`src/rtl/clk_div_prog.sv`:
```
// rtl/clk_div_prog.sv - programmable clock divider with glitch-free shadowed ratio/duty updates
// Odd ratios in 50 % mode borrow a falling-edge copy of the high phase to stretch it by half a cycle.
module clk_div_prog #(
  parameter int W        = 8,
  parameter int DEF_DIV  = 8,
  parameter int DEF_MODE = 0
) (
  input  logic         clk,
  input  logic         rst_n,
  input  logic         en,
  input  logic         div_load,
  input  logic [W-1:0] div_val,
  input  logic         div_mode,
  output logic         clk_div,
  output logic         tick,
  output logic         pending,
  output logic         cfg_err
);

  localparam logic [W-1:0] DEF_N = W'(DEF_DIV);
  localparam logic         DEF_M = (DEF_MODE != 0);

  logic [W-1:0] n_act_q, n_act_d;
  logic [W-1:0] n_shd_q, n_shd_d;
  logic [W-1:0] cnt_q, cnt_d;
  logic         mode_act_q, mode_act_d;
  logic         mode_shd_q, mode_shd_d;
  logic         pending_q, pending_d;
  logic         pos_q, pos_d;
  logic         neg_q, neg_d;
  logic         tick_q, tick_d;
  logic         cfg_err_q, cfg_err_d;

  logic [W-1:0] cnt_nx, n_eff, half;
  logic         wrap, apply, load_ok, mode_eff;

  always_comb begin
    cnt_nx   = (cnt_q == n_act_q - W'(1)) ? '0 : cnt_q + W'(1);
    wrap     = en && (cnt_nx == '0);
    // A pending config lands on a period boundary, or immediately while stopped.
    apply    = pending_q && (wrap || !en);
    load_ok  = div_load && (div_val >= W'(2));
    n_eff    = apply ? n_shd_q : n_act_q;
    mode_eff = apply ? mode_shd_q : mode_act_q;
    half     = n_eff >> 1;

    n_act_d    = n_eff;
    mode_act_d = mode_eff;
    n_shd_d    = load_ok ? div_val : n_shd_q;
    mode_shd_d = load_ok ? div_mode : mode_shd_q;
    pending_d  = load_ok || (pending_q && !apply);
    cfg_err_d  = div_load && !load_ok;
    tick_d     = wrap;
    neg_d      = pos_q;

    if (en) begin
      cnt_d = cnt_nx;
      pos_d = mode_eff ? (cnt_nx == '0) : (cnt_nx < half);
    end else begin
      // Parking at n-1 makes the first enabled edge start a fresh period.
      cnt_d = n_eff - W'(1);
      pos_d = 1'b0;
    end
  end

  always_ff @(posedge clk or negedge rst_n) begin
    if (!rst_n) begin
      n_act_q    <= DEF_N;
      n_shd_q    <= DEF_N;
      mode_act_q <= DEF_M;
      mode_shd_q <= DEF_M;
      cnt_q      <= DEF_N - W'(1);
      pending_q  <= 1'b0;
      pos_q      <= 1'b0;
      tick_q     <= 1'b0;
      cfg_err_q  <= 1'b0;
    end else begin
      n_act_q    <= n_act_d;
      n_shd_q    <= n_shd_d;
      mode_act_q <= mode_act_d;
      mode_shd_q <= mode_shd_d;
      cnt_q      <= cnt_d;
      pending_q  <= pending_d;
      pos_q      <= pos_d;
      tick_q     <= tick_d;
      cfg_err_q  <= cfg_err_d;
    end
  end

  always_ff @(negedge clk or negedge rst_n) begin
    if (!rst_n) neg_q <= 1'b0;
    else        neg_q <= neg_d;
  end

  assign clk_div = (!mode_act_q && n_act_q[0]) ? (pos_q | neg_q) : pos_q;
  assign tick    = tick_q;
  assign pending = pending_q;
  assign cfg_err = cfg_err_q;

endmodule

```
`config.mk`:
```
export PLATFORM = asap7
export DESIGN_NAME = clk_div_prog
export DESIGN_NICKNAME = d
export VERILOG_FILES = /design/src/rtl/clk_div_prog.sv
export SDC_FILE = /design/constraint.sdc
export NUM_CORES = 1
export LEC_CHECK = 0
export BUFFER_PORTS_ARGS = -buffer_cell BUFx4_ASAP7_75t_R
export CORE_ASPECT_RATIO = 0.6
export CORE_MARGIN = 1
export CORE_UTILIZATION = 60
export CORNER = TC
export CTS_BUF_LIST = BUFx16f_ASAP7_75t_R
export DETAILED_ROUTE_END_ITERATION = 10
export PLACE_DENSITY_LB_ADDON = 0.05
export SYNTH_ARGS = -nofsm -noshare
export SYNTH_HDL_FRONTEND = slang
export SYNTH_SLANG_ARGS = --single-unit
```
`constraint.sdc`:
```
# times in ps, capacitances in fF
create_clock -name clk -period 660 [get_ports clk]
set_input_delay 0 -clock clk [delete_from_list [all_inputs] [get_ports clk]]
set_output_delay 0 -clock clk [all_outputs]
set_load 5 [all_outputs]
```
`asap7_excerpts/config.mk`:
```
# From asap7/config.mk (excerpt)
# A value set with ?= is a default, which the design's own settings replace.
export DONT_USE_CELLS          = *x1p*_ASAP7* *xp*_ASAP7*
export DONT_USE_CELLS          += SDF* ICG*
export MIN_ROUTING_LAYER       ?= M2
export MIN_CLK_ROUTING_LAYER   ?= M4
export MAX_ROUTING_LAYER       ?= M7
```
`asap7_excerpts/tech.lef`:
```
# From asap7/lef/asap7_tech_1x_201209.lef (excerpt)
LAYER M2
  TYPE ROUTING ;
  DIRECTION HORIZONTAL ;
  WIDTH 0.018 ;
  PITCH 0.045 0.036 ;
END M2
LAYER M3
  TYPE ROUTING ;
  DIRECTION VERTICAL ;
  PITCH 0.036 ;
  WIDTH 0.018 ;
END M3
LAYER M4
  TYPE ROUTING ;
  DIRECTION HORIZONTAL ;
  PITCH 0.048 ;
  WIDTH 0.024 ;
END M4
LAYER M5
  TYPE ROUTING ;
  DIRECTION VERTICAL ;
  PITCH 0.048 ;
  WIDTH 0.024 ;
END M5
LAYER M6
  TYPE ROUTING ;
  DIRECTION HORIZONTAL ;
  PITCH 0.064 ;
  WIDTH 0.032 ;
END M6
LAYER M7
  TYPE ROUTING ;
  DIRECTION VERTICAL ;
  PITCH 0.064 ;
  WIDTH 0.032 ;
  TYPE ROUTING ;
  DIRECTION VERTICAL ;
END M7
# From asap7/lef/asap7sc7p5t_28_R_1x_220121a.lef (excerpt)
SITE asap7sc7p5t
  CLASS CORE ;
  SIZE 0.054 BY 0.270 ;
END asap7sc7p5t
```
`asap7_excerpts/setRC.tcl`:
```
# From asap7/setRC.tcl (excerpt)
# kohm/um and fF/um, for estimates until the routed wires are extracted.
set_layer_rc -layer M2 -resistance 4.62311E-02 -capacitance 1.84542E-01
set_layer_rc -layer M3 -resistance 3.63251E-02 -capacitance 1.53955E-01
set_layer_rc -layer M4 -resistance 2.03083E-02 -capacitance 1.89434E-01
set_layer_rc -layer M5 -resistance 1.93005E-02 -capacitance 1.71593E-01
set_layer_rc -layer M6 -resistance 1.18619E-02 -capacitance 1.76146E-01
set_layer_rc -layer M7 -resistance 1.25311E-02 -capacitance 1.47030E-01
set_wire_rc -signal -resistance 3.23151E-02 -capacitance 1.73323E-01
set_wire_rc -clock -resistance 5.13971E-02 -capacitance 1.44549E-01
```
`asap7_excerpts/cells.lib`:
```
/* Excerpt of the cell library that the flow read, with its values unchanged. Cells: for some kinds
   of gate, the type with the most instances after synthesis of run 1. The tables are samples, cut
   to their first index points. All files have the units and conditions of the first. Other cells,
   attributes and tables are omitted. */
/* asap7/lib/NLDM/asap7sc7p5t_AO_RVT_TT_nldm_211120.lib.gz */
library (asap7sc7p5t_AO_RVT_TT_nldm_211120) {
  delay_model : table_lookup;
  capacitive_load_unit (1,ff);
  leakage_power_unit : "1pW";
  time_unit : "1ps";
  voltage_unit : "1V";
  nom_temperature : 25;
  nom_voltage : 0.7;
  operating_conditions (PVT_0P7V_25C) {
    process : 1;
    temperature : 25;
    voltage : 0.7;
  }
  cell (AO21x1_ASAP7_75t_R) {
    area : 0.08748;
    leakage_power () {
      value : 121.333;
    }
    pin (Y) {
      direction : output;
      function : "(A1 * A2) + (B)";
      max_capacitance : 46.08;
    }
    pin (A1) {
      direction : input;
      capacitance : 0.556025;
    }
    pin (A2) {
      direction : input;
      capacitance : 0.57002;
    }
    pin (B) {
      direction : input;
      capacitance : 0.570737;
    }
  }
}
/* asap7/lib/NLDM/asap7sc7p5t_INVBUF_RVT_TT_nldm_220122.lib.gz */
library (asap7sc7p5t_INVBUF_RVT_TT_nldm_211120) {
  cell (INVx1_ASAP7_75t_R) {
    area : 0.04374;
    leakage_power () {
      value : 51.1588;
    }
    pin (Y) {
      direction : output;
      function : "!A";
      max_capacitance : 46.08;
    }
    pin (A) {
      direction : input;
      capacitance : 0.619928;
    }
  }
}
/* asap7/lib/NLDM/asap7sc7p5t_SEQ_RVT_TT_nldm_220123.lib */
library (asap7sc7p5t_SEQ_RVT_TT_nldm_220123) {
  power_lut_template (passive_power_template_7x1) {
    variable_1 : input_transition_time;
  }
  cell (DFFASRHQNx1_ASAP7_75t_R) {
    area : 0.37908;
    leakage_power () {
      value : 288.555;
    }
    pin (QN) {
      direction : output;
      function : "IQN";
      max_capacitance : 46.08;
    }
    pin (CLK) {
      direction : input;
      capacitance : 0.462899;
      internal_power () {
        when : "(!D * !RESETN * !SETN * !QN)";
        rise_power (passive_power_template_7x1) {
          index_1 ("5, 10");
          values ( \
            "0.267014, 0.264108" \
          );
        }
      }
    }
    pin (D) {
      direction : input;
      capacitance : 0.561679;
    }
    pin (RESETN) {
      direction : input;
      capacitance : 0.73979;
    }
    pin (SETN) {
      direction : input;
      capacitance : 1.07945;
    }
    ff (IQN,IQNN) {
      clear : "!SETN";
      clocked_on : "CLK";
      next_state : "!D";
      preset : "!RESETN";
    }
  }
}
/* asap7/lib/NLDM/asap7sc7p5t_SIMPLE_RVT_TT_nldm_211120.lib.gz */
library (asap7sc7p5t_SIMPLE_RVT_TT_nldm_211120) {
  cell (AND2x2_ASAP7_75t_R) {
    area : 0.08748;
    leakage_power () {
      value : 149.786;
    }
    pin (Y) {
      direction : output;
      function : "(A * B)";
      max_capacitance : 92.16;
    }
    pin (A) {
      direction : input;
      capacitance : 0.483326;
    }
    pin (B) {
      direction : input;
      capacitance : 0.526322;
    }
  }
  cell (NAND2x1_ASAP7_75t_R) {
    area : 0.08748;
    leakage_power () {
      value : 91.2355;
    }
    pin (Y) {
      direction : output;
      function : "(!A) + (!B)";
      max_capacitance : 46.08;
    }
    pin (A) {
      direction : input;
      capacitance : 0.990183;
    }
    pin (B) {
      direction : input;
      capacitance : 0.990331;
    }
  }
}
```
### Use of the excerpt's cells after synthesis of run 1

Cells by type:

| library cell | number | area (um^2) |
|---|---|---|
| DFFASRHQNx1 | 31 | 11.751 |
| INVx1 | 23 | 1.006 |
| NAND2x1 | 18 | 1.575 |
| AO21x1 | 16 | 1.400 |
| AND2x2 | 15 | 1.312 |
| other types (33) | 141 | 16.475 |
| all cells | 244 | 33.519 |

==> results of run 1 <==
-- cells by family (layout without fill, tap and decap cells) --
family          after synthesis  in the layout
fa+ha+maj                     1              1
flops                        31             31
simple gates                 86             86
other cells                   1             31
buf+inv                      41             69
compound gates               66             66
xor+xnor                     18             18
-- cells in the final DEF (no fill, tap or decap), types with 3 or more instances in the layout --
master,netlist,final
AND2x2,15,15
XOR2x2,5,5
AND4x1,5,5
BUFx2,10,21
BUFx4,0,16
NOR2x1,12,12
INVx1,23,24
DFFASRHQNx1,31,31
OA211x2,7,7
NAND2x1,18,18
TIEHIx1,1,31
OR2x2,9,9
NOR3x1,3,3
OR3x1,9,9
XNOR2x2,12,12
OA21x2,14,14
AOI21x1,5,5
OR4x1,5,5
AO21x1,16,16
BUFx16f,0,5
OAI21x1,11,11
AND3x1,4,4
-- power by group --
group,internal [mW],switching (mW)
logic,0.0743,0.0610
registers,0.0639,0.0196
clock network,0.0537,0.0260
-- synth_stat cells (7+ instances only) --
master	number	area (sq um)
DFFASRHQNx1	31	11.8
INVx1	23	1.01
NAND2x1	18	1.57
AO21x1	16	1.40
AND2x2	15	1.31
OA21x2	14	1.43
NOR2x1	12	1.05
XNOR2x2	12	1.92
OAI21x1	11	1.28
BUFx2	10	0.729
OR2x2	9	0.787
OR3x1	9	0.787
OA211x2	7	0.816
-- state kept, by name (all words and copies together), names as in the netlist --
| name | flops |
|---|---|
| tick | 1 |
| neg_q | 1 |
| neg_d | 1 |
| mode_shd_q | 1 |
| pending | 1 |
| n_act_q | 8 |
| cfg_err | 1 |
| mode_act_q | 1 |
| cnt_q | 8 |
| n_shd_q | 8 |
-- cell type report --
class	count	area, sq um	area share, %
Timing Repair Buffer	38	3.25	8.24
Multi-Input combinational cell	171	19.1	48.4
Tie cell	31	1.36	3.44
Clock inverter	4	0.219	0.554
Sequential cell	31	11.8	29.8
Clock buffer	5	1.60	4.07
Tap cell	42	1.22	3.10
Inverter	22	0.962	2.44
-- worst paths after layout --
kind                       slack (ps)  cells after the start         end
max                               133                      9    cnt_q[7]
min                                 9                      3  mode_shd_q
max reg2reg                       133                      9    cnt_q[7]
min reg2reg                        77                      2  mode_shd_q
max in group asynchronous         314                      4       neg_q
min in group asynchronous          13                      4    cnt_q[2]
-- critical path, stage by stage (launching register included) --
cell,delay [ps]
DFFASRHQNx1,79
AND4x1,63
AND5x1,49
OR4x1,21
AND4x1,96
OA211x2,56
AOI21x1,19
OR5x1,67
NOR3x1,20
OA31x2,32
-- layer usage --
layer  vias up  part of all wire, %  GRT usage [%]
M7           -                    0              0
M6           0                    0              0
M5           0                  2.7           2.66
M4          24                   11           2.16
M3         161                   46           17.3
M2        1397                   41           24.8
M1         912                    -              -
-- through the flow --
stage / worst slack [ps] / cell area, sq um / instances / power [mW]
2_1_floorplan: 222 / 34.8 / 274 / 0.206
4_1_cts: 137 / 39.5 / 344 / 0.298
3_3_place_gp: 144 / 36.1 / 315 / 0.215
5_1_grt: 117 / 39.5 / 344 / 0.307
6_report: 133 / 39.5 / 344 / 0.298
3_5_place_dp: 139 / 36.1 / 315 / 0.216
==> flow_metrics.tcl, run 1 <==
set metrics [dict create \
    dp_hpwl_microns 475 \
    finalCritPeriodShare_pct 79.8 \
    fin_skew_ps 9.20 \
    fin_util_pct 72.4 \
    rsz0062_at_grt "no" \
    fin_tns_setup_ps 0 \
    viasPerCell 7.25 \
    ctsHoldBuffers 21 \
    num_vias 2494 \
    synthCells 244 \
    std_cell_rows 21 \
    setup_viol_count_final 0 \
    leakagePower_nw 27.4 \
    max_freq_mhz 1900 \
    synth-xor-area-share_pct 8.66 \
    cp-start-kind "flip-flop" \
    firstDrtPassIters 4 \
    worst-setup-path-type "flip-flop to flip-flop" \
    clockBufferDepth 2 \
    die_area_sq_um 90.7 \
    ios 17 \
    hold_viol 0 \
    critPathRequiredTime_ps 681 \
    clockRootBuffer "BUFx16f" \
    synth_compound_area_share_pct 23.6 \
    arrival_ps 548 \
    die_y_microns 7.79 \
    tightest_slew_ps 167 \
    synth_simple_gate_area_share_pct 24.3 \
    cts_tree "built" \
    ys_types 38 \
    routed_wl_microns 679 \
    status "finished, final reports clean" \
    ys_seq_elements 31 \
    critical_path.max_fanout 22 \
    finalNetCount 314 \
    synthAdderAreaFrac_pct 0.391 \
    p_per_area_nw_per_um2 7560 \
    wl_m2_microns 276 \
    fin_crit_ps 527 \
    grt_max_degree 26 \
    ant_nets 0 \
    n_antenna_cell 0 \
    critPathLaunch "n_act_q[0]" \
    clock_latency_ps 47 \
    dr.first_iter.drc_count 72 \
    async_flop_share_pct 100 \
    m3_length_microns 310 \
    ys.flop_type "DFFASRHQNx1" \
    initial_core_util_pct 61.5 \
    hp-class "input pin to flip-flop" \
    grt-ovfl-total 0 \
    h-tree-depth 2 \
    drcViolationCount 0 \
    port_buffers 16 \
    min_from "div_mode" \
    grt_pass1_vias 2145 \
    numCtsBuffers 5 \
    vdd_ir_drop_max_mv 3.18 \
    yosys_warnings 1 \
    cts_resized 0 \
    dieWidth_microns 11.6 \
    syn2layout_area_growth_pct 17.7 \
    place_congestion 0.556 \
    critPathCaptureType "flip-flop" \
    fin_hold_ws_ps 9.40 \
    cts_setup_buffers 0 \
    wl_m4_microns 73 \
    clock-sinks 31 \
    avgSynthCellArea_sq_um 0.137 \
    synthesis.area_sq_um 33.5 \
    grt_pass1_wl_microns 1070 \
    maxCapViolCount 0 \
    max_slew_margin_pct 48.0 \
    ys_seq_area_share_pct 35.1 \
    wire_per_inst_microns 1.97 \
    fillers 279 \
    drive_above_1_share_pct 37.7 \
    core_sq_um 54.5 \
    path_clk_slew_ps 10 \
    synth_comb_area_leader "simple AND/OR/NAND/NOR gates" \
    track_usage_pct 9.55 \
    maxSlewViolCount 0 \
    worstReg2RegStart "n_act_q[0]" \
]
Note: power is estimated with default switching activity, not from simulation.
==> inputs of run 2 (changes only) <==
clock period = 495 ps   (was 660 ps; I/O delays follow)
==> run 2 against run 1 <==
Effect of this change:
- global-route usage is 0.073 points lower
- flip-flop and latch count stayed put
- fmax is 15% higher
==> flow_metrics.tcl, run 2 (synthesis gave the netlist of run 1 again) <==
set metrics [dict create \
    status "finished, final reports clean" \
    syn2layout_area_growth_pct 20.0 \
    hp-class "input pin to flip-flop" \
    maxSlewViolCount 0 \
    max_slew_margin_pct 61.0 \
    grt_pass1_vias 2182 \
    std_cell_rows 21 \
    ant_nets 0 \
    worst-setup-path-type "flip-flop to flip-flop" \
    cts_setup_buffers 0 \
    grt-ovfl-total 0 \
    clockRootBuffer "BUFx16f" \
    path_clk_slew_ps 9 \
    final_cell_mix "31 x DFFASRHQNx1, 31 x TIEHIx1, 25 x INVx1" \
    n_antenna_cell 0 \
    ios 17 \
    cts_tree "built" \
    routed_wl_microns 673 \
    viasPerCell 7.10 \
    arrival_ps 481 \
    firstDrtPassIters 4 \
    vdd_ir_drop_max_mv 4.31 \
    tightest_slew_ps 125 \
    port_buffers 16 \
    wl_m2_microns 280 \
    track_usage_pct 9.47 \
    place_congestion 0.534 \
    die_area_sq_um 90.7 \
    wl_m4_microns 74 \
    critPathRequiredTime_ps 516 \
    fillers 270 \
    critical_path.max_fanout 12 \
    dp_hpwl_microns 501 \
    setup_ws_ps 35.4 \
    finalNetCount 323 \
    ctsHoldBuffers 22 \
    drcViolationCount 0 \
    clock_latency_ps 46 \
    m3_length_microns 302 \
    max_freq_mhz 2180 \
    leakagePower_nw 28.4 \
    initial_core_util_pct 61.5 \
    grt_max_degree 26 \
    rsz0062_at_grt "no" \
    grt_pass1_wl_microns 1060 \
    reg.largest.list "cnt_q x8, n_act_q x8, n_shd_q x8" \
    maxCapViolCount 0 \
    fin_skew_ps 9.44 \
    setup_viol_count_final 0 \
    dp_cells 323 \
    final_cells 353 \
    numCtsBuffers 5 \
    cp-start-kind "flip-flop" \
    fin_crit_ps 460 \
    critPathCaptureType "flip-flop" \
    clock-sinks 31 \
    h-tree-depth 2 \
    core_sq_um 54.5 \
    wire_per_inst_microns 1.91 \
    num_vias 2506 \
    fin_tns_setup_ps 0 \
    dr.first_iter.drc_count 52 \
    finalCritPeriodShare_pct 92.9 \
    drive_above_1_share_pct 39.2 \
    dieWidth_microns 11.6 \
    cts_resized 0 \
    die_y_microns 7.79 \
    dp_slack_ps 41.5 \
    clockBufferDepth 2 \
    hold_viol 0 \
    p_per_area_nw_per_um2 9990 \
]
-- run 2: changes by cell type in the layout (fill, tap and decap cells not counted), sizes merged --
cell,previous run,this run
BUF,43,52
-- run 2: power breakdown --
group          switching, mW  internal [mW]  total, mW
clock                 0.0332         0.0714      0.105
combinational         0.0872          0.104      0.191
sequential            0.0209         0.0852      0.106
-- run 2: metrics by stage --
stage	instance area, sq um	utilization [%]	hold slack (ps)	total power, mW
6_report	40.2	73.8	9.52	0.402
5_1_grt	40.2	73.8	8.96	0.414
4_1_cts	40.2	73.8	8.84	0.402
3_5_place_dp	36.8	67.6	18.1	0.294
3_3_place_gp	36.8	67.6	17.5	0.293
2_1_floorplan	34.8	-	-26.7	0.274
-- run 2: final timing paths --
kind,startpoint,end,slack (ps),cells past startpoint
max,n_act_q[2],cnt_q[7],35,10
min,div_val[0],n_shd_q[0],10,3
max reg2reg,n_act_q[2],cnt_q[7],35,10
min reg2reg,mode_shd_q,mode_shd_q,75,2
max in group asynchronous,rst_n,neg_q,231,4
min in group asynchronous,rst_n,n_shd_q[3],12,4
-- run 2: per-layer routing --
layer  share of wire, %  track usage (%)
M7                    0                0
M6                    0                0
M4                   11             3.13
M3                   45             17.5
M2                   42             23.7
M5                  2.4             2.13
-- run 2: critical path, cell delays in order (launching register included) --
cell	delay (ps)
DFFASRHQNx1	57
AND4x1	60
AND5x1	50
OR4x1	21
AND4x1	60
BUFx3	43
OAI21x1	16
AND2x4	26
OR5x1	53
NOR3x1	20
OA31x2	28
-- run 2: area by class of cell --
cell class	count	area [sq um]	area share, %
Sequential cell	31	11.8	29.2
Inverter	22	0.962	2.39
Clock inverter	4	0.204	0.508
Timing Repair Buffer	47	4.02	10.0
Multi-Input combinational cell	171	19.1	47.5
Tie cell	31	1.36	3.37
Clock buffer	5	1.60	3.99
Tap cell	42	1.22	3.05
==> inputs of run 3 (changes only) <==
CELL_PAD_IN_SITES_DETAIL_PLACEMENT = 1   (was unset)
CELL_PAD_IN_SITES_GLOBAL_PLACEMENT = 1   (was unset)
CORE_UTILIZATION = 50   (was 60)
CTS_BUF_LIST = BUFx4_ASAP7_75t_R BUFx8_ASAP7_75t_R   (was BUFx16f_ASAP7_75t_R)
RECOVER_POWER = 100   (was unset)
==> run 3 against run 2 <==
Effect of this change:
- sequential power is essentially flat
- fmax shrank 2.4%
- non-clock buffer count grew 11
- utilization shrank 13 points
- critical path type unchanged
- critical endpoint unchanged
- highest routed layer unchanged
==> flow_metrics.tcl, run 3 (synthesis gave the netlist of run 1 again) <==
set metrics [dict create \
    leakagePower_nw 27.1 \
    fillers 495 \
    numCtsBuffers 5 \
    n_antenna_cell 0 \
    std_cell_rows 23 \
    hp-class "input pin to flip-flop" \
    die_area_sq_um 105 \
    vdd_ir_drop_max_mv 3.70 \
    max_slew_margin_pct 54.6 \
    grt_pass1_vias 2356 \
    cp-start-kind "flip-flop" \
    wire_per_inst_microns 2.05 \
    clockBufferDepth 2 \
    grt_max_degree 31 \
    critical_path.max_fanout 12 \
    fin_crit_ps 471 \
    maxCapViolCount 0 \
    multiInputGateArea_sq_um 19.1 \
    dr.first_iter.drc_count 69 \
    setup_viol_count_final 0 \
    h-tree-depth 2 \
    critPathRequiredTime_ps 533 \
    worst-setup-path-type "flip-flop to flip-flop" \
    maxSlewViolCount 0 \
    reg.largest.list "cnt_q x8, n_act_q x8, n_shd_q x8" \
    num_vias 2510 \
    wl_m2_microns 327 \
    regArea_sq_um 11.8 \
    p_per_area_nw_per_um2 8690 \
    rsz0062_at_grt "no" \
    ios 17 \
    fin_hold_ws_ps 0.344 \
    ant_nets 0 \
    tightest_slew_ps 145 \
    max_freq_mhz 2120 \
    syn2layout_area_growth_pct 19.4 \
    clock-sinks 31 \
    status "finished, final reports clean" \
    firstDrtPassIters 4 \
    drive_above_1_share_pct 41.3 \
    initial_core_util_pct 51.3 \
    cts_tree "built" \
    final_cell_mix "35 x BUFx2, 31 x DFFASRHQNx1, 31 x TIEHIx1" \
    hold_viol 0 \
    grt-ovfl-total 0 \
    die_y_microns 8.34 \
    fin_skew_ps 13.4 \
    layout_commonest_cell "BUFx2" \
    routed_wl_microns 756 \
    drcViolationCount 0 \
    finalCritPeriodShare_pct 95.1 \
    m3_length_microns 348 \
    clockRootBuffer "BUFx4" \
    fin_tns_setup_ps 0 \
    path_clk_slew_ps 21 \
    port_buffers 16 \
    finalNetCount 334 \
    arrival_ps 509 \
    grt_pass1_wl_microns 1190 \
    dp_hpwl_microns 561 \
    track_usage_pct 9.11 \
    dieWidth_microns 12.6 \
    critPathCaptureType "flip-flop" \
    clock_latency_ps 65 \
    wl_m4_microns 63 \
    core_sq_um 65.4 \
    place_congestion 0.548 \
    viasPerCell 6.82 \
]
## run 3: changes by cell type in the layout (fill, tap and decap cells not counted), sizes merged
cell,before,now
BUF,52,63
## run 3: worst paths after layout
kind | start | to | slack (ps) | cells after the start
max in group asynchronous | rst_n | neg_q | 287 | 2
hold reg to reg | mode_shd_q | mode_shd_q | 76 | 2
setup reg to reg | n_act_q[0] | cnt_q[7] | 24 | 10
min in group asynchronous | rst_n | n_shd_q[6] | 8 | 3
setup / recovery | n_act_q[0] | cnt_q[7] | 24 | 10
hold / removal | div_val[7] | cfg_err | 0.3 | 4
## run 3: cell type report
type | instances | share of cell area [%]
multi-input cells | 171 | 47.7
clock inverters | 4 | 0.510
flip-flops and latches | 31 | 29.4
repair buffers | 58 | 12.0
inverters | 22 | 2.41
well taps | 46 | 3.35
tie cells | 31 | 3.39
clock buffers | 5 | 1.28
## run 3: per-layer routing
layer	part of all wire, %	global-route usage [%]
M7	0	0
M4	8.3	2.23
M3	46	17.5
M2	43	22.8
M5	2.2	1.64
M6	0	0
## run 3: what timing repair did
item,4_1_cts,5_1_grt
hold buffers,32,0
gates resized for setup,0,0
endpoints found under the hold margin,50,0
setup buffers,0,0
## run 3: critical path, stage by stage (launching register included)
cell,delay (ps)
DFFASRHQNx1,62
AND4x1,60
AND5x1,50
OR4x1,22
AND4x1,61
BUFx2,49
OAI21x1,18
AND2x4,27
OR5x1,53
NOR3x1,19
OA31x2,28
## run 3: per-stage QoR
stage	util, %	setup WS, ps	total power [mW]	instances	cell area, sq um
final	61.2	24.2	0.348	368	40.0
after global routing	61.2	10.2	0.359	368	40.0
after CTS	61.2	34.5	0.347	368	40.1
after detailed placement	56.7	37.7	0.297	328	37.0
after global placement	56.7	46.7	0.295	328	37.0
after floorplan	-	56.8	0.274	274	34.8
## run 3: power by group
group / leakage, nW / internal [mW] / switching [mW]
combinational: 20.9 / 0.105 / 0.0904
sequential: 5.46 / 0.0844 / 0.0207
clock: 0.750 / 0.0202 / 0.0270
total: 27.1 / 0.209 / 0.138
